This design was run with a modified .lib file in place of the original IHP SG13G2 PDK's. Gate delays, capacitances and power were changed (see the excerpt below), so these are not the results of the original IHP SG13G2. The PDK's .lef, .gds and wire RC files are unchanged.

File: config.mk
export PLATFORM = ihp-sg13g2
export DESIGN_NAME = mem_port_arbiter
export DESIGN_NICKNAME = d
export VERILOG_FILES = /design/src/rtl/mem_port_arbiter.sv
export SDC_FILE = /design/constraint.sdc
export NUM_CORES = 1
export LEC_CHECK = 0
export BUFFER_PORTS_ARGS = -buffer_cell sg13g2_buf_2
export CAP_MARGIN = 0
export CORE_AREA = 18 18 150 153
export DETAILED_ROUTE_END_ITERATION = 7
export DIE_AREA = 0 0 168 171
export LIB_FILES = /design/modified/sg13g2_stdcell_typ_1p20V_25C.lib
export PLACE_DENSITY = 0.94
export SETUP_SLACK_MARGIN = 0.5
export SYNTH_ARGS = -nofsm -noshare
export SYNTH_HDL_FRONTEND = slang
export SYNTH_SLANG_ARGS = --single-unit
File: constraint.sdc
create_clock -name clk -period 3 [get_ports clk]
set_input_delay 0.45 -clock clk [delete_from_list [all_inputs] [get_ports clk]]
set_output_delay 0.45 -clock clk [all_outputs]
set_load 0.005 [all_outputs]
File: src/rtl/mem_port_arbiter.sv
// Shares one single-port data memory between instruction fetch (I) and load/store (D).
// Define MEM_ARB_RR_EN for round-robin arbitration; otherwise D has fixed priority over I.
module mem_port_arbiter #(
    parameter int ADDR_W = 32
) (
    input  logic              clk,
    input  logic              rst_n,
    input  logic              i_req_valid,
    output logic              i_req_ready,
    input  logic [ADDR_W-1:0] i_req_addr,
    output logic              i_resp_valid,
    input  logic              i_resp_ready,
    output logic [31:0]       i_resp_rdata,
    output logic              i_resp_err,
    input  logic              d_req_valid,
    output logic              d_req_ready,
    input  logic              d_req_we,
    input  logic [ADDR_W-1:0] d_req_addr,
    input  logic [31:0]       d_req_wdata,
    input  logic [2:0]        d_req_load_type,
    input  logic [2:0]        d_req_store_type,
    output logic              d_resp_valid,
    input  logic              d_resp_ready,
    output logic [31:0]       d_resp_rdata,
    output logic              d_resp_err,
    output logic              mem_read_en,
    output logic              mem_write_en,
    output logic [ADDR_W-1:0] mem_address,
    output logic [31:0]       mem_data_in,
    output logic [2:0]        mem_load_type,
    output logic [2:0]        mem_store_type,
    input  logic [31:0]       mem_data_out,
    output logic              busy
);
    typedef enum logic [1:0] {IDLE, ISSUE, WAIT_DATA, RESP} state_t;
    localparam logic PORT_I = 1'b0;
    localparam logic PORT_D = 1'b1;

    state_t            state_q, state_d;
    logic              port_q, port_d;
    logic              we_q, we_d;
    logic              err_q, err_d;
    logic [31:0]       rdata_q, rdata_d;
    logic [ADDR_W-1:0] mem_addr_q, mem_addr_d;
    logic [31:0]       mem_wdata_q, mem_wdata_d;
    logic [2:0]        mem_lt_q, mem_lt_d;
    logic [2:0]        mem_st_q, mem_st_d;

    logic d_wins;
    logic d_accept, i_accept;
    logic d_bad, i_bad;

`ifdef MEM_ARB_RR_EN
    logic last_grant_q, last_grant_d;

    // On contention the port that did not win last time goes first
    always_comb begin
        if (d_req_valid && i_req_valid) begin
            d_wins = (last_grant_q == PORT_I);
        end else begin
            d_wins = d_req_valid;
        end
    end
`else
    assign d_wins = d_req_valid;
`endif

    assign d_accept = rst_n && (state_q == IDLE) && d_req_valid && d_wins;
    assign i_accept = rst_n && (state_q == IDLE) && i_req_valid && !d_wins;

    assign i_bad = |i_req_addr[1:0];

    always_comb begin
        d_bad = 1'b0;
        if (d_req_we) begin
            case (d_req_store_type)
                3'b000:  d_bad = 1'b0;
                3'b001:  d_bad = d_req_addr[0];
                3'b010:  d_bad = |d_req_addr[1:0];
                default: d_bad = 1'b1;
            endcase
        end else begin
            case (d_req_load_type)
                3'b000, 3'b100: d_bad = 1'b0;
                3'b001, 3'b101: d_bad = d_req_addr[0];
                3'b010:         d_bad = |d_req_addr[1:0];
                default:        d_bad = 1'b1;
            endcase
        end
    end

    always_comb begin
        state_d     = state_q;
        port_d      = port_q;
        we_d        = we_q;
        err_d       = err_q;
        rdata_d     = rdata_q;
        mem_addr_d  = mem_addr_q;
        mem_wdata_d = mem_wdata_q;
        mem_lt_d    = mem_lt_q;
        mem_st_d    = mem_st_q;
        case (state_q)
            IDLE: begin
                // Rejected requests never touch the mem_* registers
                if (d_accept) begin
                    port_d  = PORT_D;
                    we_d    = d_req_we;
                    err_d   = d_bad;
                    rdata_d = '0;
                    state_d = d_bad ? RESP : ISSUE;
                    if (!d_bad) begin
                        mem_addr_d  = d_req_addr;
                        mem_wdata_d = d_req_wdata;
                        mem_lt_d    = d_req_load_type;
                        mem_st_d    = d_req_store_type;
                    end
                end else if (i_accept) begin
                    port_d  = PORT_I;
                    we_d    = 1'b0;
                    err_d   = i_bad;
                    rdata_d = '0;
                    state_d = i_bad ? RESP : ISSUE;
                    if (!i_bad) begin
                        mem_addr_d = i_req_addr;
                        mem_lt_d   = 3'b010;
                    end
                end
            end
            ISSUE:     state_d = we_q ? RESP : WAIT_DATA;
            WAIT_DATA: begin
                rdata_d = mem_data_out;
                state_d = RESP;
            end
            RESP: begin
                if ((port_q == PORT_D) ? d_resp_ready : i_resp_ready) begin
                    state_d = IDLE;
                end
            end
            default: state_d = IDLE;
        endcase
    end

`ifdef MEM_ARB_RR_EN
    always_comb begin
        last_grant_d = last_grant_q;
        if (d_accept) begin
            last_grant_d = PORT_D;
        end else if (i_accept) begin
            last_grant_d = PORT_I;
        end
    end

    always_ff @(posedge clk or negedge rst_n) begin
        if (!rst_n) begin
            last_grant_q <= PORT_I;
        end else begin
            last_grant_q <= last_grant_d;
        end
    end
`endif

    always_ff @(posedge clk or negedge rst_n) begin
        if (!rst_n) begin
            state_q     <= IDLE;
            port_q      <= PORT_I;
            we_q        <= 1'b0;
            err_q       <= 1'b0;
            rdata_q     <= '0;
            mem_addr_q  <= '0;
            mem_wdata_q <= '0;
            mem_lt_q    <= '0;
            mem_st_q    <= '0;
        end else begin
            state_q     <= state_d;
            port_q      <= port_d;
            we_q        <= we_d;
            err_q       <= err_d;
            rdata_q     <= rdata_d;
            mem_addr_q  <= mem_addr_d;
            mem_wdata_q <= mem_wdata_d;
            mem_lt_q    <= mem_lt_d;
            mem_st_q    <= mem_st_d;
        end
    end

    assign d_req_ready    = d_accept;
    assign i_req_ready    = i_accept;
    assign d_resp_valid   = (state_q == RESP) && (port_q == PORT_D);
    assign i_resp_valid   = (state_q == RESP) && (port_q == PORT_I);
    assign d_resp_rdata   = rdata_q;
    assign i_resp_rdata   = rdata_q;
    assign d_resp_err     = err_q;
    assign i_resp_err     = err_q;
    assign mem_read_en    = (state_q == ISSUE) && !we_q;
    assign mem_write_en   = (state_q == ISSUE) && we_q;
    assign mem_address    = mem_addr_q;
    assign mem_data_in    = mem_wdata_q;
    assign mem_load_type  = mem_lt_q;
    assign mem_store_type = mem_st_q;
    assign busy           = (state_q != IDLE);
endmodule

File: ihp-sg13g2_excerpts/config.mk
# From ihp-sg13g2/config.mk (excerpt)
# A value set with ?= is a default, which the design's own settings replace.
export DONT_USE_CELLS += \
sg13g2_lgcp_1 \
sg13g2_sighold \
sg13g2_slgcp_1 \
sg13g2_dfrbp_2
export IO_PLACER_V ?= Metal2
export IO_PLACER_H ?= Metal3
export CORE_MARGIN ?= 17.5
export PLACE_DENSITY ?= 0.65
export MIN_ROUTING_LAYER    ?= Metal2
export MAX_ROUTING_LAYER    ?= Metal5
File: ihp-sg13g2_excerpts/tech.lef
# From ihp-sg13g2/lef/sg13g2_tech.lef (excerpt)
LAYER Metal1
  TYPE ROUTING ;
  DIRECTION HORIZONTAL ;
  PITCH 0.42 ;
  WIDTH 0.16 ;
END Metal1
LAYER Metal2
  TYPE ROUTING ;
  DIRECTION VERTICAL ;
  PITCH 0.48 ;
  WIDTH 0.20 ;
END Metal2
LAYER Metal3
  TYPE ROUTING ;
  DIRECTION HORIZONTAL ;
  PITCH 0.42 ;
  WIDTH 0.20 ;
END Metal3
LAYER Metal4
  TYPE ROUTING ;
  DIRECTION VERTICAL ;
  PITCH 0.48 ;
  WIDTH 0.20 ;
END Metal4
LAYER Metal5
  TYPE ROUTING ;
  DIRECTION HORIZONTAL ;
  PITCH 0.42 ;
  WIDTH 0.20 ;
END Metal5
# From ihp-sg13g2/lef/sg13g2_stdcell.lef (excerpt)
SITE CoreSite
  CLASS CORE ;
  SIZE 0.48 BY 3.78 ;
END CoreSite
File: ihp-sg13g2_excerpts/setRC.tcl
# From ihp-sg13g2/setRC.tcl (excerpt)
# Resistance in kohm and capacitance in pF, per um of wire. Final timing uses extracted values instead.
set_layer_rc -layer Metal2 -resistance 2.53519E-03 -capacitance 1.69121E-04
set_layer_rc -layer Metal3 -resistance 1.54329E-03 -capacitance 1.82832E-04
set_layer_rc -layer Metal4 -resistance 6.31424E-04 -capacitance 1.66454E-04
set_layer_rc -layer Metal5 -resistance 6.84051E-04 -capacitance 8.57431E-05
set_wire_rc -signal -resistance 2.07259E-03 -capacitance 1.73072E-04
set_wire_rc -clock -resistance 2.48603E-03 -capacitance 1.44812E-04
File: ihp-sg13g2_excerpts/modified/cells.lib
/* modified .lib: these are not the original PDK's values */
/* Excerpt of the modified library that the flow read. It holds, for a selection of cell families,
   the type with the most instances after synthesis (run 1). Some cells of the worst setup path
   after synthesis (run 1) are included. Some of that path's arcs have their delay table, with only
   the index points near the path's slews and loads. Of an arc's conditions, only those that set its
   delay on the path are kept. Further tables are examples, with their first few index points only.
   Everything else is left out. */
/* /design/modified/sg13g2_stdcell_typ_1p20V_25C.lib (modified) */
library (sg13g2_stdcell_typ_1p20V_25C) {
  delay_model : table_lookup;
  capacitive_load_unit (1,pf);
  leakage_power_unit : "1pW";
  time_unit : "1ns";
  voltage_unit : "1V";
  input_threshold_pct_fall : 50;
  input_threshold_pct_rise : 50;
  nom_voltage : 1.2;
  output_threshold_pct_fall : 50;
  output_threshold_pct_rise : 50;
  slew_lower_threshold_pct_fall : 20;
  slew_lower_threshold_pct_rise : 20;
  slew_upper_threshold_pct_fall : 80;
  slew_upper_threshold_pct_rise : 80;
  power_lut_template (POWER_7x7ds1) {
    variable_1 : input_transition_time;
    variable_2 : total_output_net_capacitance;
  }
  lu_table_template (TIMING_DELAY_7x7ds1) {
    variable_1 : input_net_transition;
    variable_2 : total_output_net_capacitance;
  }
  power_lut_template (passive_POWER_7x1ds1) {
    variable_1 : input_transition_time;
  }
  cell (sg13g2_a221oi_1) {
    area : 14.5152;
    pin (Y) {
      direction : "output";
      function : "!((A1*A2)+(B1*B2)+C1)";
      timing () {
        related_pin : "B1";
        timing_sense : negative_unate;
        timing_type : combinational;
        when : "(A1 * !A2 * B2 * !C1)";
        cell_fall (TIMING_DELAY_7x7ds1) {
          index_1 ("0.0186, 0.0966");
          index_2 ("0.001, 0.0234");
          values ( \
            "0.0388439, 0.119462", \
            "0.0656499, 0.155437" \
          );
        }
      }
    }
    pin (A1) {
      direction : "input";
      capacitance : 0.00225458;
    }
    pin (A2) {
      direction : "input";
      capacitance : 0.00228188;
    }
    pin (B1) {
      direction : "input";
      capacitance : 0.00222264;
    }
    pin (B2) {
      direction : "input";
      capacitance : 0.00229565;
    }
    pin (C1) {
      direction : "input";
      capacitance : 0.00217048;
    }
  }
  cell (sg13g2_a22oi_1) {
    area : 10.8486;
    cell_leakage_power : 80.5417;
    pin (Y) {
      direction : "output";
      function : "!((A1*A2)+(B1*B2))";
      internal_power () {
        related_pin : "B2";
        rise_power (POWER_7x7ds1) {
          index_1 ("0.0186, 0.0966, 0.174");
          index_2 ("0.001, 0.0234");
          values ( \
            "0.00273246, 0.00299048", \
            "0.00245284, 0.00275172", \
            "0.00250818, 0.00273122" \
          );
        }
      }
    }
    pin (A1) {
      direction : "input";
      capacitance : 0.00235874;
    }
    pin (A2) {
      direction : "input";
      capacitance : 0.00235272;
    }
    pin (B1) {
      direction : "input";
      capacitance : 0.00230878;
    }
    pin (B2) {
      direction : "input";
      capacitance : 0.0022917;
    }
  }
  cell (sg13g2_and3_1) {
    area : 12.7008;
    cell_leakage_power : 101.197;
    pin (X) {
      direction : "output";
      function : "(A*B*C)";
      timing () {
        related_pin : "A";
        timing_sense : positive_unate;
        timing_type : combinational;
        cell_rise (TIMING_DELAY_7x7ds1) {
          index_1 ("0.0186, 0.0966, 0.174");
          index_2 ("0.001, 0.0234, 0.039");
          values ( \
            "0.0961934, 0.177094, 0.224134", \
            "0.130219, 0.211665, 0.259014", \
            "0.154988, 0.238077, 0.285449" \
          );
        }
      }
    }
    pin (A) {
      direction : "input";
      capacitance : 0.00271322;
    }
    pin (B) {
      direction : "input";
      capacitance : 0.00269042;
    }
    pin (C) {
      direction : "input";
      capacitance : 0.00269905;
    }
  }
  cell (sg13g2_buf_1) {
    area : 7.2576;
    cell_leakage_power : 62.8807;
    pin (X) {
      direction : "output";
      function : "A";
    }
    pin (A) {
      direction : "input";
      capacitance : 0.00181071;
    }
  }
  cell (sg13g2_buf_4) {
    area : 14.5152;
    pin (X) {
      direction : "output";
      function : "A";
      timing () {
        related_pin : "A";
        timing_sense : positive_unate;
        timing_type : combinational;
        cell_rise (TIMING_DELAY_7x7ds1) {
          index_1 ("0.0186, 0.0966");
          index_2 ("0.001, 0.0936");
          values ( \
            "0.0977905, 0.202131", \
            "0.155336, 0.261309" \
          );
        }
      }
    }
    pin (A) {
      direction : "input";
      capacitance : 0.00296172;
    }
  }
  cell (sg13g2_dfrbpq_1) {
    area : 48.9888;
    cell_leakage_power : 347.151;
    pin (Q) {
      direction : "output";
      function : "IQ";
      timing () {
        related_pin : "CLK";
        timing_sense : non_unate;
        timing_type : rising_edge;
        cell_rise (TIMING_DELAY_7x7ds1) {
          index_1 ("0.0186, 0.0966, 0.174");
          index_2 ("0.001, 0.0234");
          values ( \
            "0.15006, 0.212694", \
            "0.186128, 0.249314", \
            "0.21077, 0.27384" \
          );
        }
      }
    }
    pin (CLK) {
      direction : "input";
      capacitance : 0.00296356;
      internal_power () {
        rise_power (passive_POWER_7x1ds1) {
          index_1 ("0.0186, 0.0966");
          values ( \
            "0.0115991, 0.0111935" \
          );
        }
      }
    }
    pin (D) {
      direction : "input";
      capacitance : 0.00151899;
    }
    pin (RESET_B) {
      direction : "input";
      capacitance : 0.00544273;
    }
    ff (IQ,IQN) {
      clear : "RESET_B'";
      clocked_on : "CLK";
      next_state : "D";
    }
  }
  cell (sg13g2_inv_1) {
    area : 5.4432;
    cell_leakage_power : 76.8639;
    pin (Y) {
      direction : "output";
      function : "!(A)";
      timing () {
        related_pin : "A";
        timing_sense : negative_unate;
        timing_type : combinational;
        cell_rise (TIMING_DELAY_7x7ds1) {
          index_1 ("0.0186, 0.0966, 0.174");
          index_2 ("0.001, 0.0234");
          values ( \
            "0.0234438, 0.0967825", \
            "0.0454101, 0.145212", \
            "0.0563836, 0.183574" \
          );
        }
      }
    }
    pin (A) {
      direction : "input";
      capacitance : 0.00289612;
    }
  }
  cell (sg13g2_mux2_1) {
    area : 18.144;
    cell_leakage_power : 137.95;
    pin (X) {
      direction : "output";
      function : "(!S*A0)+(S*A1)";
      timing () {
        related_pin : "S";
        timing_sense : negative_unate;
        timing_type : combinational;
        when : "(A0 * !A1)";
        cell_fall (TIMING_DELAY_7x7ds1) {
          index_1 ("0.0186, 0.0966, 0.174");
          index_2 ("0.001, 0.0234, 0.039");
          values ( \
            "0.141379, 0.208778, 0.245627", \
            "0.175432, 0.242757, 0.279731", \
            "0.197131, 0.264336, 0.301462" \
          );
        }
      }
      internal_power () {
        related_pin : "S";
        rise_power (POWER_7x7ds1) {
          index_1 ("0.0186, 0.0966, 0.174");
          index_2 ("0.001, 0.0234");
          values ( \
            "0.0104383, 0.010876", \
            "0.0103332, 0.0107487", \
            "0.0102974, 0.0106314" \
          );
        }
      }
    }
    pin (A0) {
      direction : "input";
      capacitance : 0.00305861;
    }
    pin (A1) {
      direction : "input";
      capacitance : 0.00317307;
    }
    pin (S) {
      direction : "input";
      capacitance : 0.00555534;
    }
  }
  cell (sg13g2_nand2_1) {
    area : 7.2576;
    cell_leakage_power : 56.8719;
    pin (Y) {
      direction : "output";
      function : "!(A*B)";
      timing () {
        related_pin : "A";
        timing_sense : negative_unate;
        timing_type : combinational;
        cell_rise (TIMING_DELAY_7x7ds1) {
          index_1 ("0.0186, 0.0966, 0.174");
          index_2 ("0.001, 0.0234, 0.039");
          values ( \
            "0.0168113, 0.0642766, 0.096271", \
            "0.0323421, 0.0958396, 0.128975", \
            "0.0400927, 0.120848, 0.157941" \
          );
        }
      }
    }
    pin (A) {
      direction : "input";
      capacitance : 0.00222217;
    }
    pin (B) {
      direction : "input";
      capacitance : 0.00229315;
    }
  }
  cell (sg13g2_nor3_1) {
    area : 9.072;
    cell_leakage_power : 114.101;
    pin (Y) {
      direction : "output";
      function : "!(A+B+C)";
      timing () {
        related_pin : "B";
        timing_sense : negative_unate;
        timing_type : combinational;
        cell_rise (TIMING_DELAY_7x7ds1) {
          index_1 ("0.0186, 0.0966, 0.174");
          index_2 ("0.001, 0.0234");
          values ( \
            "0.0513567, 0.194519", \
            "0.0694677, 0.215204", \
            "0.0809446, 0.234096" \
          );
        }
      }
    }
    pin (A) {
      direction : "input";
      capacitance : 0.002469;
    }
    pin (B) {
      direction : "input";
      capacitance : 0.00247825;
    }
    pin (C) {
      direction : "input";
      capacitance : 0.00237698;
    }
  }
  cell (sg13g2_o21ai_1) {
    area : 9.072;
    cell_leakage_power : 81.0496;
    pin (Y) {
      direction : "output";
      function : "!((A1+A2)*B1)";
      timing () {
        related_pin : "A1";
        timing_sense : negative_unate;
        timing_type : combinational;
        cell_rise (TIMING_DELAY_7x7ds1) {
          index_1 ("0.0186, 0.0966, 0.174");
          index_2 ("0.001, 0.0234");
          values ( \
            "0.051468, 0.172193", \
            "0.0734182, 0.197145", \
            "0.0876907, 0.218499" \
          );
        }
      }
    }
    pin (A1) {
      direction : "input";
      capacitance : 0.00354013;
    }
    pin (A2) {
      direction : "input";
      capacitance : 0.00350763;
    }
    pin (B1) {
      direction : "input";
      capacitance : 0.00337011;
    }
  }
  cell (sg13g2_or2_1) {
    area : 9.072;
    cell_leakage_power : 66.6391;
    pin (X) {
      direction : "output";
      function : "(A+B)";
      timing () {
        related_pin : "B";
        timing_sense : positive_unate;
        timing_type : combinational;
        cell_rise (TIMING_DELAY_7x7ds1) {
          index_1 ("0.0186, 0.0966, 0.174");
          index_2 ("0.001, 0.0234");
          values ( \
            "0.0600193, 0.135488", \
            "0.0993193, 0.17559", \
            "0.123962, 0.201202" \
          );
        }
      }
    }
    pin (A) {
      direction : "input";
      capacitance : 0.00274031;
    }
    pin (B) {
      direction : "input";
      capacitance : 0.0025498;
    }
  }
}
(results with the modified .lib)
### Cells and area after synthesis (run 1), for the excerpt's cell types

Instances and area
* dfrbpq_1: count 107, total area 5241.8 sq um
* mux2_1: count 97, total area 1760.0 sq um
* inv_1: count 43, total area 234.1 sq um
* buf_1: count 39, total area 283.0 sq um
* a22oi_1: count 33, total area 358.0 sq um
* nor3_1: count 6, total area 54.4 sq um
* o21ai_1: count 5, total area 45.4 sq um
* nand2_1: count 5, total area 36.3 sq um
* a221oi_1: count 2, total area 29.0 sq um
* or2_1: count 2, total area 18.1 sq um
* buf_4: count 1, total area 14.5 sq um
* and3_1: count 1, total area 12.7 sq um
* types not in the excerpt (12): count 39, total area 480.8 sq um
* total: count 380, total area 8568.2 sq um

### Worst setup path after synthesis (run 1), arc by arc

No wires, ideal clock.

* kind: in2reg
* input arrival: 0.4500 ns

Arc by arc
* o21ai_1: pins A1 -> Y, transitions fall -> rise, input transition 0.0000 ns, load 0.0022 pF, arc delay 0.0528 ns
* a221oi_1: pins B1 -> Y, transitions rise -> fall, input transition 0.0444 ns, load 0.0050 pF, arc delay 0.0627 ns
* nor3_1: pins B -> Y, transitions fall -> rise, input transition 0.0648 ns, load 0.0031 pF, arc delay 0.0756 ns
* buf_4: pins A -> X, transitions rise -> rise, input transition 0.0594 ns, load 0.0280 pF, arc delay 0.1585 ns
* or2_1: pins B -> X, transitions rise -> rise, input transition 0.0636 ns, load 0.0070 pF, arc delay 0.1029 ns
* buf_8: pins A -> X, transitions rise -> rise, input transition 0.0510 ns, load 0.0528 pF, arc delay 0.1270 ns
* buf_16: pins A -> X, transitions rise -> rise, input transition 0.0561 ns, load 0.0561 pF, arc delay 0.1174 ns
* mux2_1: pins S -> X, transitions rise -> fall, input transition 0.0406 ns, load 0.0015 pF, arc delay 0.1526 ns

* arrival time: 1.2994 ns
* data required time: 2.8828 ns
* slack: 1.5834 ns

(results with the modified .lib)
==> metrics.md, run 1 <==
| Metric | Value |
|---|---|
| Proportion of power drawn by combinational gates | 0.254 |
| Initial Util | 0.492 |
| WP data required | 3.25 ns |
| Unrepaired setup endpoints after global routing | no |
| Critical Path Sink Type | asynchronous set/reset pin |
| CTS resizes | 0 |
| Largest net degree at the start of global routing | 17 |
| P_leak | 291 nW |
| Sequential share of the synthesized area | 0.612 |
| First-pass GRT wire length | 31800 um |
| Die area | 28700 um2 |
| Number of global-route vias before repair | 3963 |
| I/O pin count | 284 |
| N_taps | 0 |
| GRT Util Overall | 0.101 |
| Worst Path Buf+Inv | 6 |
| Clock power frac | 0.136 |
| Final Wtd Congestion | roughly 0.62 |
| Post-layout min period | 2.02 ns |
| Levels on crit path | 6 |
| Status | finished, violations left |
| Worst Path Arrival | 2.26 ns |
| Failing checks | max-fanout violations |
| Crit-path max cell delay | 0.40 ns |
| Max-Cap Viols | 0 |
| Via count | roughly 3900 |
| Max-fanout violation count | 1 |
| # diodes | 0 |
| Layout area overhead | 32.9% |
| Post-synthesis register bit count | 107 |
| Pre-CTS WS | 0.541 ns |
| Mapped Cells | between 300 and 400 |
| YS warnings | 1 |
| Leading cell types in the layout, fill and taps excluded | 284 x buf_2, 107 x dfrbpq_1, 97 x mux2_1 |
| Endpoints failing setup | 0 |
| Worst r2r src | state_q[1]$_DFFE_PN0P_ |
| Share of cells above drive strength 1 | 0.456 |
| Net Count, Synth | roughly 520 |
| CP max FO | 8 |
| Worst-Skew Late Latency | 0.45 ns |
| Type of the worst setup path | in -> async |
| PwrDens | 456 nW/um2 |
| Rows | 35 |
| DR iter-0 viols | 221 |
| CP delay by family, top | buffers and inverters |
| Fin crit share | 0.672 |
| I/O Buffers | 283 |
| Drt wl/cell | 32.8 um |
| CTS Hold Buffers Added | 0 |
| Setup TNS | 0 ns |
| CTS max path bufs | 2 |
| Width of the die | ~170 um |
| Crit path to | mem_data_in[10]$_DFFE_PN0P_ |
| Int Pwr | 4.02 mW |
| Final Hold Viols | 0 |
| Yosys cell types | 24 |
| Worst Tran Pin Value | about 0.53 ns |
| Core area | between 15000 and 20000 um2 |
| # DRC | 0 |
| Total grt overflow | 0 |
| Cts bufs inserted | 17 |
| Nets | 814 |
| CTS Root Cell | buf_4 |
| Seq pwr share | 0.610 |
| Area of the mapped netlist | 8570 um2 |
| Peak supply drop | 0.00310 V |
| Kind of start point of the critical path | input pin |
| Total Wirelength | 22200 um |
| R2r endpoint | mem_address[4]$_DFFE_PN0P_ |
| Slowest cell on crit path | buf_1 |
| Switching pwr | 1.17 mW |
| Slew Viols, Final | 0 |
| Reg2reg path depth | 8 |
| Setup Buffers After CTS | 0 |
| CTS tree | built |
| HPWL Detailed | between 15000 and 20000 um |
| R2r setup slk | roughly 0.99 ns |
| CP Cell Sequence | buf_2 > buf_1 > buf_1 > buf_1 > buf_1 > buf_1 |
| Final antenna-violating net count | 0 |
| Sw Share | 0.225 |
| CTS Sinks | 107 |
| Clock Skew | between 0.006 and 0.007 ns |
| Min-delay worst type | in -> reg |
| Syn Area/Cell | 22.6 um2 |
| Die H | 171 um |
| Crit path launch | rst_n |
| Via/cell ratio | around 5.7 |
| Most common cell after layout, fill and taps aside | buf_2 |
| CTS clock-pin slew for the worst setup and hold paths | 0.05 ns |
| Total power | 5.19 mW |
| H-tree levels | 4 |
| Slew headroom | 0.788 |
| Most used cell, CP | buf_1 |
| Router iterations before antenna repair | 5 |
| Initial antenna violation count | 0 |
| Setup ws final | between 0.9 and 1 ns |
| Fmax | 496 MHz |
==> worst min-delay path by stage <==
stage | from | end | cells past startpoint
final | d_req_load_type[0] | mem_load_type[0]$_DFFE_PN0P_ | 3
after global routing | mem_data_out[20] | d_resp_rdata[20]$_DFFE_PN0P_ | 3
after CTS | mem_data_out[20] | d_resp_rdata[20]$_DFFE_PN0P_ | 3
after detailed placement | mem_load_type[0]$_DFFE_PN0P_ | mem_load_type[0]$_DFFE_PN0P_ | 2
after global placement | mem_load_type[2]$_DFFE_PN0P_ | mem_load_type[2]$_DFFE_PN0P_ | 2
after floorplan | mem_load_type[0]$_DFFE_PN0P_ | mem_load_type[0]$_DFFE_PN0P_ | 2
==> synth_stat cells, drive strengths merged <==
cell	count	area (um2)
nor2b	1	9.07
dfrbpq	107	5240
nor3	6	54.4
buf	51	521
nor2	7	54.4
a22oi	33	358
and3	1	12.7
nand3	4	36.3
mux2	97	1760
or2	2	18.1
a21oi	6	54.4
o21ai	5	45.4
a221oi	2	29.0
nand2	5	36.3
nand2b	4	36.3
inv	44	241
nor4	2	21.8
a21o	3	38.1
==> layout make-up <==
class                      count  area [um2]
clock buffer                  22         464
fill                         798        6010
inverter                      44         241
multi-input combinational    178        2570
sequential                   107        5240
timing repair buffer         325        2870
==> worst register-to-register path: stages (launching register included) <==
cell      delay, ns
dfrbpq_1       0.23
nor2_2         0.10
nand3_1        0.11
nor3_1         0.44
buf_1          0.33
buf_1          0.28
buf_1          0.25
nor3_1         0.05
a221oi_1       0.09
==> sequential cells by signal (all words and copies together) (netlist names) <==
register and flops:
we_q 1, mem_address 32, state_q 2, mem_store_type 3
d_resp_err 1, d_resp_rdata 32, mem_data_in 32, port_q 1
mem_load_type 3
==> routing by layer <==
| metal | vias to the layer above | routed length [um] | track usage |
|---|---|---|---|
| Metal1 | 1958 | - | - |
| Metal2 | 1790 | 12100 | 0.273 |
| Metal3 | 131 | 9370 | 0.148 |
| Metal4 | 4 | 735 | 0.000976 |
| Metal5 | - | 9 | 0 |
==> power groups by stage <==
stage,Combinational (mW),Sequential (mW),Clock (mW)
2_1_floorplan,0.588,3.15,0
3_3_place_gp,1.26,3.16,0
3_5_place_dp,1.32,3.19,0
4_1_cts,1.33,3.17,0.723
5_1_grt,1.43,3.22,0.772
6_report,1.32,3.17,0.705
==> per-stage QoR <==
stage / util / std cells / hold WS [ns] / cell area [um2]
2_1_floorplan: - / 380 / 0.252 / 8570
3_3_place_gp: 0.628 / 654 / 0.254 / 10900
3_5_place_dp: 0.628 / 654 / 0.265 / 10900
4_1_cts: 0.654 / 676 / 0.175 / 11400
5_1_grt: 0.654 / 676 / 0.155 / 11400
6_report: 0.654 / 676 / 0.194 / 11400
==> cell families after synthesis <==
| group | after synthesis | synth area share |
|---|---|---|
| AO/OA/AOI/OAI | 49 | 0.0613 |
| buffers and inverters | 95 | 0.0889 |
| flip-flops | 107 | 0.612 |
| multiplexers | 97 | 0.205 |
| AND/OR/NAND/NOR | 32 | 0.0326 |
Power figures use the tool's default switching activity.
==> run 2, diff against run 1 <==
Settings changed: CORE_AREA 18 18 150 153 to 18 18 156 159, DIE_AREA 0 0 168 171 to 0 0 174 177, PLACE_DENSITY 0.94 to 0.88.
Clock period 3 ns to 1.9 ns, I/O delays scaled along.
(results with the modified .lib)
==> metrics.md, run 2 (synthesized netlist as in run 1, its figures left out) <==
| Metric | Value |
|---|---|
| CTS Sinks | 107 (unchanged) |
| Largest net degree at the start of global routing | 17 (unchanged) |
| P_leak | 350 nW (+21%) |
| Clock Skew | 0.00435 ns (-0.00192 ns) |
| Die H | 177 um (+3.5%) |
| Post-layout min period | between 1 and 1.5 ns |
| CP Cell Sequence | nor2_2 > nand3_1 > inv_2 > buf_8 > buf_8 |
| Register Area | 5250 um2 (about the same) |
| Max-Cap Viols | 0 (unchanged) |
| N_taps | 0 (unchanged) |
| Slew Viols, Final | 0 (unchanged) |
| Router iterations before antenna repair | 4 (-1) |
| Endpoints failing setup | 0 (unchanged) |
| # DRC | 0 (unchanged) |
| Cts bufs inserted | 17 (unchanged) |
| Final Hold Viols | 0 (unchanged) |
| Final Wtd Congestion | 0.630 (+1.8%) |
| Total Wirelength | 21300 um (-4.0%) |
| Worst Tran Pin Value | 0.320 ns (-0.212 ns) |
| Fmax | 755 MHz |
| CTS Root Cell | buf_8 |
| First-pass GRT wire length | 30800 um (-3.4%) |
| # diodes | 0 (unchanged) |
| Kind of start point of the critical path | register |
| Unrepaired setup endpoints after global routing | yes |
| Max-fanout violation count | 1 (unchanged) |
| I/O pin count | 284 (unchanged) |
| CP max FO | 4 (-4) |
| Fin crit share | 0.697 |
| GRT Util Overall | 0.0909 (-0.0105) |
| Initial antenna violation count | 0 (unchanged) |
| Slowest cell on crit path | dfrbpq_2 |
| Most common cell after layout, fill and taps aside | buf_2 |
| Nets | 828 (+1.7%) |
| Final antenna-violating net count | 0 (unchanged) |
| PwrDens | 736 nW/um2 (+62%) |
| Width of the die | 174 um (+3.6%) |
| Initial Util | 0.445 (-0.0477) |
| Crit-path max cell delay | 0.19 ns (-0.21 ns) |
| Critical Path Sink Type | primary output |
| Worst-Skew Late Latency | 0.39 ns (-0.06 ns) |
| Failing checks | max-fanout violations |
| Total grt overflow | 0 (unchanged) |
| Worst Path Buf+Inv | 3 (-3) |
| HPWL Detailed | 18000 um (-3.8%) |
| Type of the worst setup path | reg -> out |
| Slew headroom | 0.872 (+0.0845) |
| Hold slack | 0.0803 ns (-0.114 ns) |
| WP data required | 1.62 ns (-1.63 ns) |
| Multi-input gate area | 2570 um2 (about the same) |
| Leading cell types in the layout, fill and taps excluded | 290 x buf_2, 105 x dfrbpq_1, 97 x mux2_1 |
| Number of global-route vias before repair | 3965 (+0.050%) |
| CTS tree | built |
| Status | finished, violations left |
| Layout area overhead | 39.3% |
| Share of cells above drive strength 1 | 0.471 (+0.0154) |
| H-tree levels | 4 (unchanged) |
| Core area | 19300 um2 (+11%) |
| Final core occ | 0.620 (-0.0348) |
| Worst Path Arrival | 1.04 ns (-1.22 ns) |
| CP delay by family, top | buffers and inverters |
| Peak supply drop | 0.00854 V (+180%) |
| Min-delay worst type | in -> reg |
| CTS clock-pin slew for the worst setup and hold paths | 0.04 ns (about the same) |
| I/O Buffers | 283 (unchanged) |
| Most used cell, CP | buf_8 |
| Rows | 37 (+5.7%) |
| Via/cell ratio | 5.37 (-6.6%) |
| Setup TNS | 0 ns (unchanged) |
| Die area | 30800 um2 (+7.2%) |
| Via count | 3702 (-4.7%) |
| CTS max path bufs | 2 (unchanged) |
| Fillcell total | 929 (+16%) |
| CTS Hold Buffers Added | 0 (unchanged) |
| Drt wl/cell | 30.9 um (-5.9%) |
| DR iter-0 viols | 142 (-36%) |
## run 2: cell count changes in the layout (fill, tap and decap cells not counted), moves of 2 or more
cell,before,now
buf_16,0,16
buf_8,16,3
buf_2,284,290
buf_4,6,11
dfrbpq_1,107,105
dfrbpq_2,0,2
## run 2: per-stage QoR
step	total power [mW]	cell area [um2]	worst slack [ns]	std cells
floorplan	5.90	8570	0.648	380
global placement	7.01	11000	0.238	660
detailed placement	7.11	11000	0.204	660
CTS	8.84	11900	0.475	685
global route	9.19	11900	0.484	690
finish	8.78	11900	0.576	690
## run 2: layout make-up
cell class / instances / share of cell area
clock buffers: 22 / 0.0688
inverters: 44 / 0.0202
multi-input cells: 178 / 0.215
flip-flops and latches: 107 / 0.439
repair buffers: 339 / 0.257
## run 2: worst paths after layout
kind                                                   start                            to  slack (ns)  cells after the start
min in group asynchronous                              rst_n  d_resp_rdata[16]$_DFFE_PN0P_        0.39                      2
worst max register to register        state_q[1]$_DFFE_PN0P_   mem_data_in[30]$_DFFE_PN0P_        0.58                      6
worst min register to register  mem_load_type[0]$_DFFE_PN0P_  mem_load_type[0]$_DFFE_PN0P_        0.27                      2
worst min-delay path                      d_req_load_type[0]  mem_load_type[0]$_DFFE_PN0P_        0.08                      3
worst max-delay path                  state_q[1]$_DFFE_PN0P_                   d_req_ready        0.58                      5
max in group asynchronous                              rst_n  d_resp_rdata[15]$_DFFE_PN0P_        0.76                      4
## run 2: layer usage
| layer | routed length (um) | up-vias | track usage |
|---|---|---|---|
| Metal1 | - | 1984 | - |
| Metal2 | 11400 | 1674 | 0.226 |
| Metal3 | 9670 | 44 | 0.147 |
| Metal4 | 264 | 0 | 0 |
| Metal5 | 0 | - | 0 |
## run 2: timing repair
action | CTS | global route
pin swaps | 0 | 2
setup buffers | 3 | 5
setup endpoints to repair | 56 | 57
resized for setup | 15 | 9
## run 2: worst min-delay path: stages
cell     delay [ns]
buf_2          0.09
nand2_1        0.03
o21ai_1        0.03
## run 2: where the power goes
| group | switching, mW | internal (mW) |
|---|---|---|
| clock | 0.591 | 1.12 |
| combinational | 0.937 | 1.15 |
| sequential | 0.355 | 4.63 |
==> run 3, diff against run 2 <==
Settings changed: CORE_AREA 18 18 156 159 to 18 18 162 165, DIE_AREA 0 0 174 177 to 0 0 180 183, PLACE_DENSITY 0.88 to 0.85.
Clock period 1.9 ns to 1.2 ns, I/O delays scaled along.
(results with the modified .lib)
==> metrics.md, run 3 (synthesized netlist as in run 1, its figures left out) <==
| Metric | Value |
|---|---|
| Initial Util | 0.416 (-0.0291) |
| N_taps | 0 (unchanged) |
| CTS clock-pin slew for the worst setup and hold paths | 0.04 ns (about the same) |
| Drt wl/cell | 36.1 um (+17%) |
| Min-Delay Endpoint | mem_data_in[28]$_DFFE_PN0P_ |
| Hold slack | 0.0186 ns (-0.0617 ns) |
| CP Cell Sequence | nor2_2 > nand3_1 > inv_2 > buf_1 > buf_1 > buf_8 > buf_8 > mux2_1 > mux2_1 |
| Via count | 5237 (+41%) |
| Total power | 18.1 mW (+110%) |
| Leading cell types in the layout, fill and taps excluded | 202 x buf_2, 163 x buf_1, 141 x buf_8 |
| # DRC | 0 (unchanged) |
| Crit-path max cell delay | 0.18 ns (about the same) |
| H-tree levels | 4 (unchanged) |
| Kind of start point of the critical path | register |
| Nets | 1046 (+26%) |
| Worst Path Arrival | 1.55 ns (+0.51 ns) |
| GRT Util Overall | 0.116 (+0.0256) |
| PwrDens | 1100 nW/um2 (+49%) |
| # diodes | 0 (unchanged) |
| Fin crit share | 1.07 |
| Min-delay src | d_req_wdata[28] |
| Max-Cap Viols | 0 (unchanged) |
| Endpoints failing setup | 35 (+35) |
| DR iter-0 viols | 413 (+190%) |
| CTS Root Cell | buf_8 |
| Unrepaired setup endpoints after global routing | yes |
| Multi-input gate area | 2610 um2 (+1.8%) |
| HPWL Detailed | 19500 um (+8.3%) |
| CTS Sinks | 107 (unchanged) |
| Final antenna-violating net count | 0 (unchanged) |
| Cts bufs inserted | 17 (unchanged) |
| Setup ws final | -0.0812 ns (-0.657 ns) |
| P_leak | 306 nW (-13%) |
| Register Area | 5380 um2 (+2.6%) |
| CTS max path bufs | 2 (unchanged) |
| Clock Skew | 0.00361 ns (-0.000741 ns) |
| Slew headroom | 0.921 (+0.0490) |
| Fmax | 781 MHz |
| CP max FO | 5 (+1) |
| Via/cell ratio | 5.70 (+6.3%) |
| Width of the die | 180 um (+3.4%) |
| Slew Viols, Final | 0 (unchanged) |
| Total Wirelength | 33100 um (+55%) |
| R2r endpoint | mem_address[20]$_DFFE_PN0P_ |
| Slowest cell on crit path | dfrbpq_2 |
| Final Hold Viols | 0 (unchanged) |
| I/O pin count | 284 (unchanged) |
| Reg2reg path depth | 9 (+3) |
| Worst Tran Pin Value | 0.197 ns (-0.123 ns) |
| Worst-Skew Late Latency | 0.38 ns (about the same) |
| Failing checks | max-fanout violations, negative setup slack |
| Number of global-route vias before repair | 5028 (+27%) |
| Max-fanout violation count | 1 (unchanged) |
| Die H | 183 um (+3.4%) |
| Type of the worst setup path | reg -> reg |
| Rows | 38 (+2.7%) |
| Fillcell total | 621 (-33%) |
| Min-delay worst type | in -> reg |
| First-pass GRT wire length | 42000 um (+37%) |
| Critical Path Sink Type | register |
| Final Wtd Congestion | 0.606 (-3.7%) |
| Status | finished, violations left |
| Total grt overflow | 0 (unchanged) |
| Post-layout min period | 1.28 ns |
| R2r setup slk | -0.08 ns (-0.66 ns) |
| I/O Buffers | 283 (unchanged) |
| Share of cells above drive strength 1 | 0.507 (+0.0355) |
| Layout area overhead | 92.9% |
| Peak supply drop | 0.0261 V (+210%) |
| Hold depth | 2 (-1) |
| Core area | 20600 um2 (+7.0%) |
| Router iterations before antenna repair | 4 (unchanged) |
| Largest net degree at the start of global routing | 17 (unchanged) |
| WP data required | 1.47 ns (-0.15 ns) |
| CTS tree | built |
| Worst r2r src | state_q[0]$_DFFE_PN0P_ |
| Die area | 32900 um2 (+7.0%) |
| Initial antenna violation count | 0 (unchanged) |
| Most common cell after layout, fill and taps aside | buf_2 |
[run 3: changes by cell type in the layout (fill, tap and decap cells not counted), moves of 2 or more]
| cell | before | now |
|---|---|---|
| buf_16 | 16 | 21 |
| dfrbpq_2 | 2 | 76 |
| inv_1 | 43 | 38 |
| inv_2 | 1 | 6 |
| dlygate4sd3_1 | 0 | 52 |
| buf_1 | 41 | 163 |
| buf_2 | 290 | 202 |
| nor4_2 | 0 | 2 |
| buf_8 | 3 | 141 |
| dfrbpq_1 | 105 | 31 |
| nor4_1 | 2 | 0 |
[run 3: how the worst max path moves through the flow]
stage	from	end	slack (ns)	cells past startpoint
detailed placement	d_req_addr[1]	mem_address[27]$_DFFE_PN0P_	-0.15	7
global placement	d_req_addr[1]	mem_address[30]$_DFFE_PN0P_	-0.13	7
floorplan	d_req_addr[1]	mem_address[10]$_DFFE_PN0P_	0.08	8
finish	state_q[0]$_DFFE_PN0P_	mem_address[20]$_DFFE_PN0P_	-0.08	9
CTS	state_q[1]$_DFFE_PN0P_	d_req_ready	-0.05	6
global route	state_q[0]$_DFFE_PN0P_	mem_address[20]$_DFFE_PN0P_	-0.18	9
[run 3: final cells by class]
class	instances	area share
multi-input cells	178	0.158
clock buffers	32	0.0541
inverters	44	0.0151
repair buffers	557	0.447
flip-flops and latches	107	0.325
[run 3: power by group]
group | switching, mW | internal, mW | total (mW)
clock network | 1.04 | 1.84 | 2.88
logic | 2.39 | 4.37 | 6.76
registers | 0.924 | 7.56 | 8.48
[run 3: routing by layer]
metal	share of wire	wire length, um	vias to the layer above	global-route usage
Metal5	0.000060	2	-	0
Metal1	-	-	2433	-
Metal2	0.55	18300	2542	0.320
Metal4	0.066	2180	3	0.00881
Metal3	0.38	12700	259	0.159
[run 3: critical path, delay by kind of cell (launching register included)]
family / cells / cell delay (ns)
buffers and inverters: 5 / 0.53
AND/OR/NAND/NOR: 2 / 0.15
multiplexers: 2 / 0.30
flip-flops: 1 / 0.18
[run 3: what timing repair did]
item	in CTS	in global routing
resized for setup	176	119
hold endpoints to repair	46	5
pin swaps	2	1
hold buffers	47	5
setup endpoints to repair	336	290
setup buffers	98	38
[run 3: metrics by stage]
| step | utilization | setup TNS (ns) | area (um2) | instances | setup WS, ns |
|---|---|---|---|---|---|
| 2_1_floorplan | - | 0 | 8680 | 380 | 0.0795 |
| 3_3_place_gp | 0.550 | -5.59 | 11300 | 698 | -0.127 |
| 3_5_place_dp | 0.550 | -8.27 | 11300 | 698 | -0.151 |
| 4_1_cts | 0.736 | -0.403 | 15200 | 875 | -0.0483 |
| 5_1_grt | 0.802 | -4.92 | 16500 | 918 | -0.175 |
| 6_report | 0.802 | -1.45 | 16500 | 918 | -0.0812 |
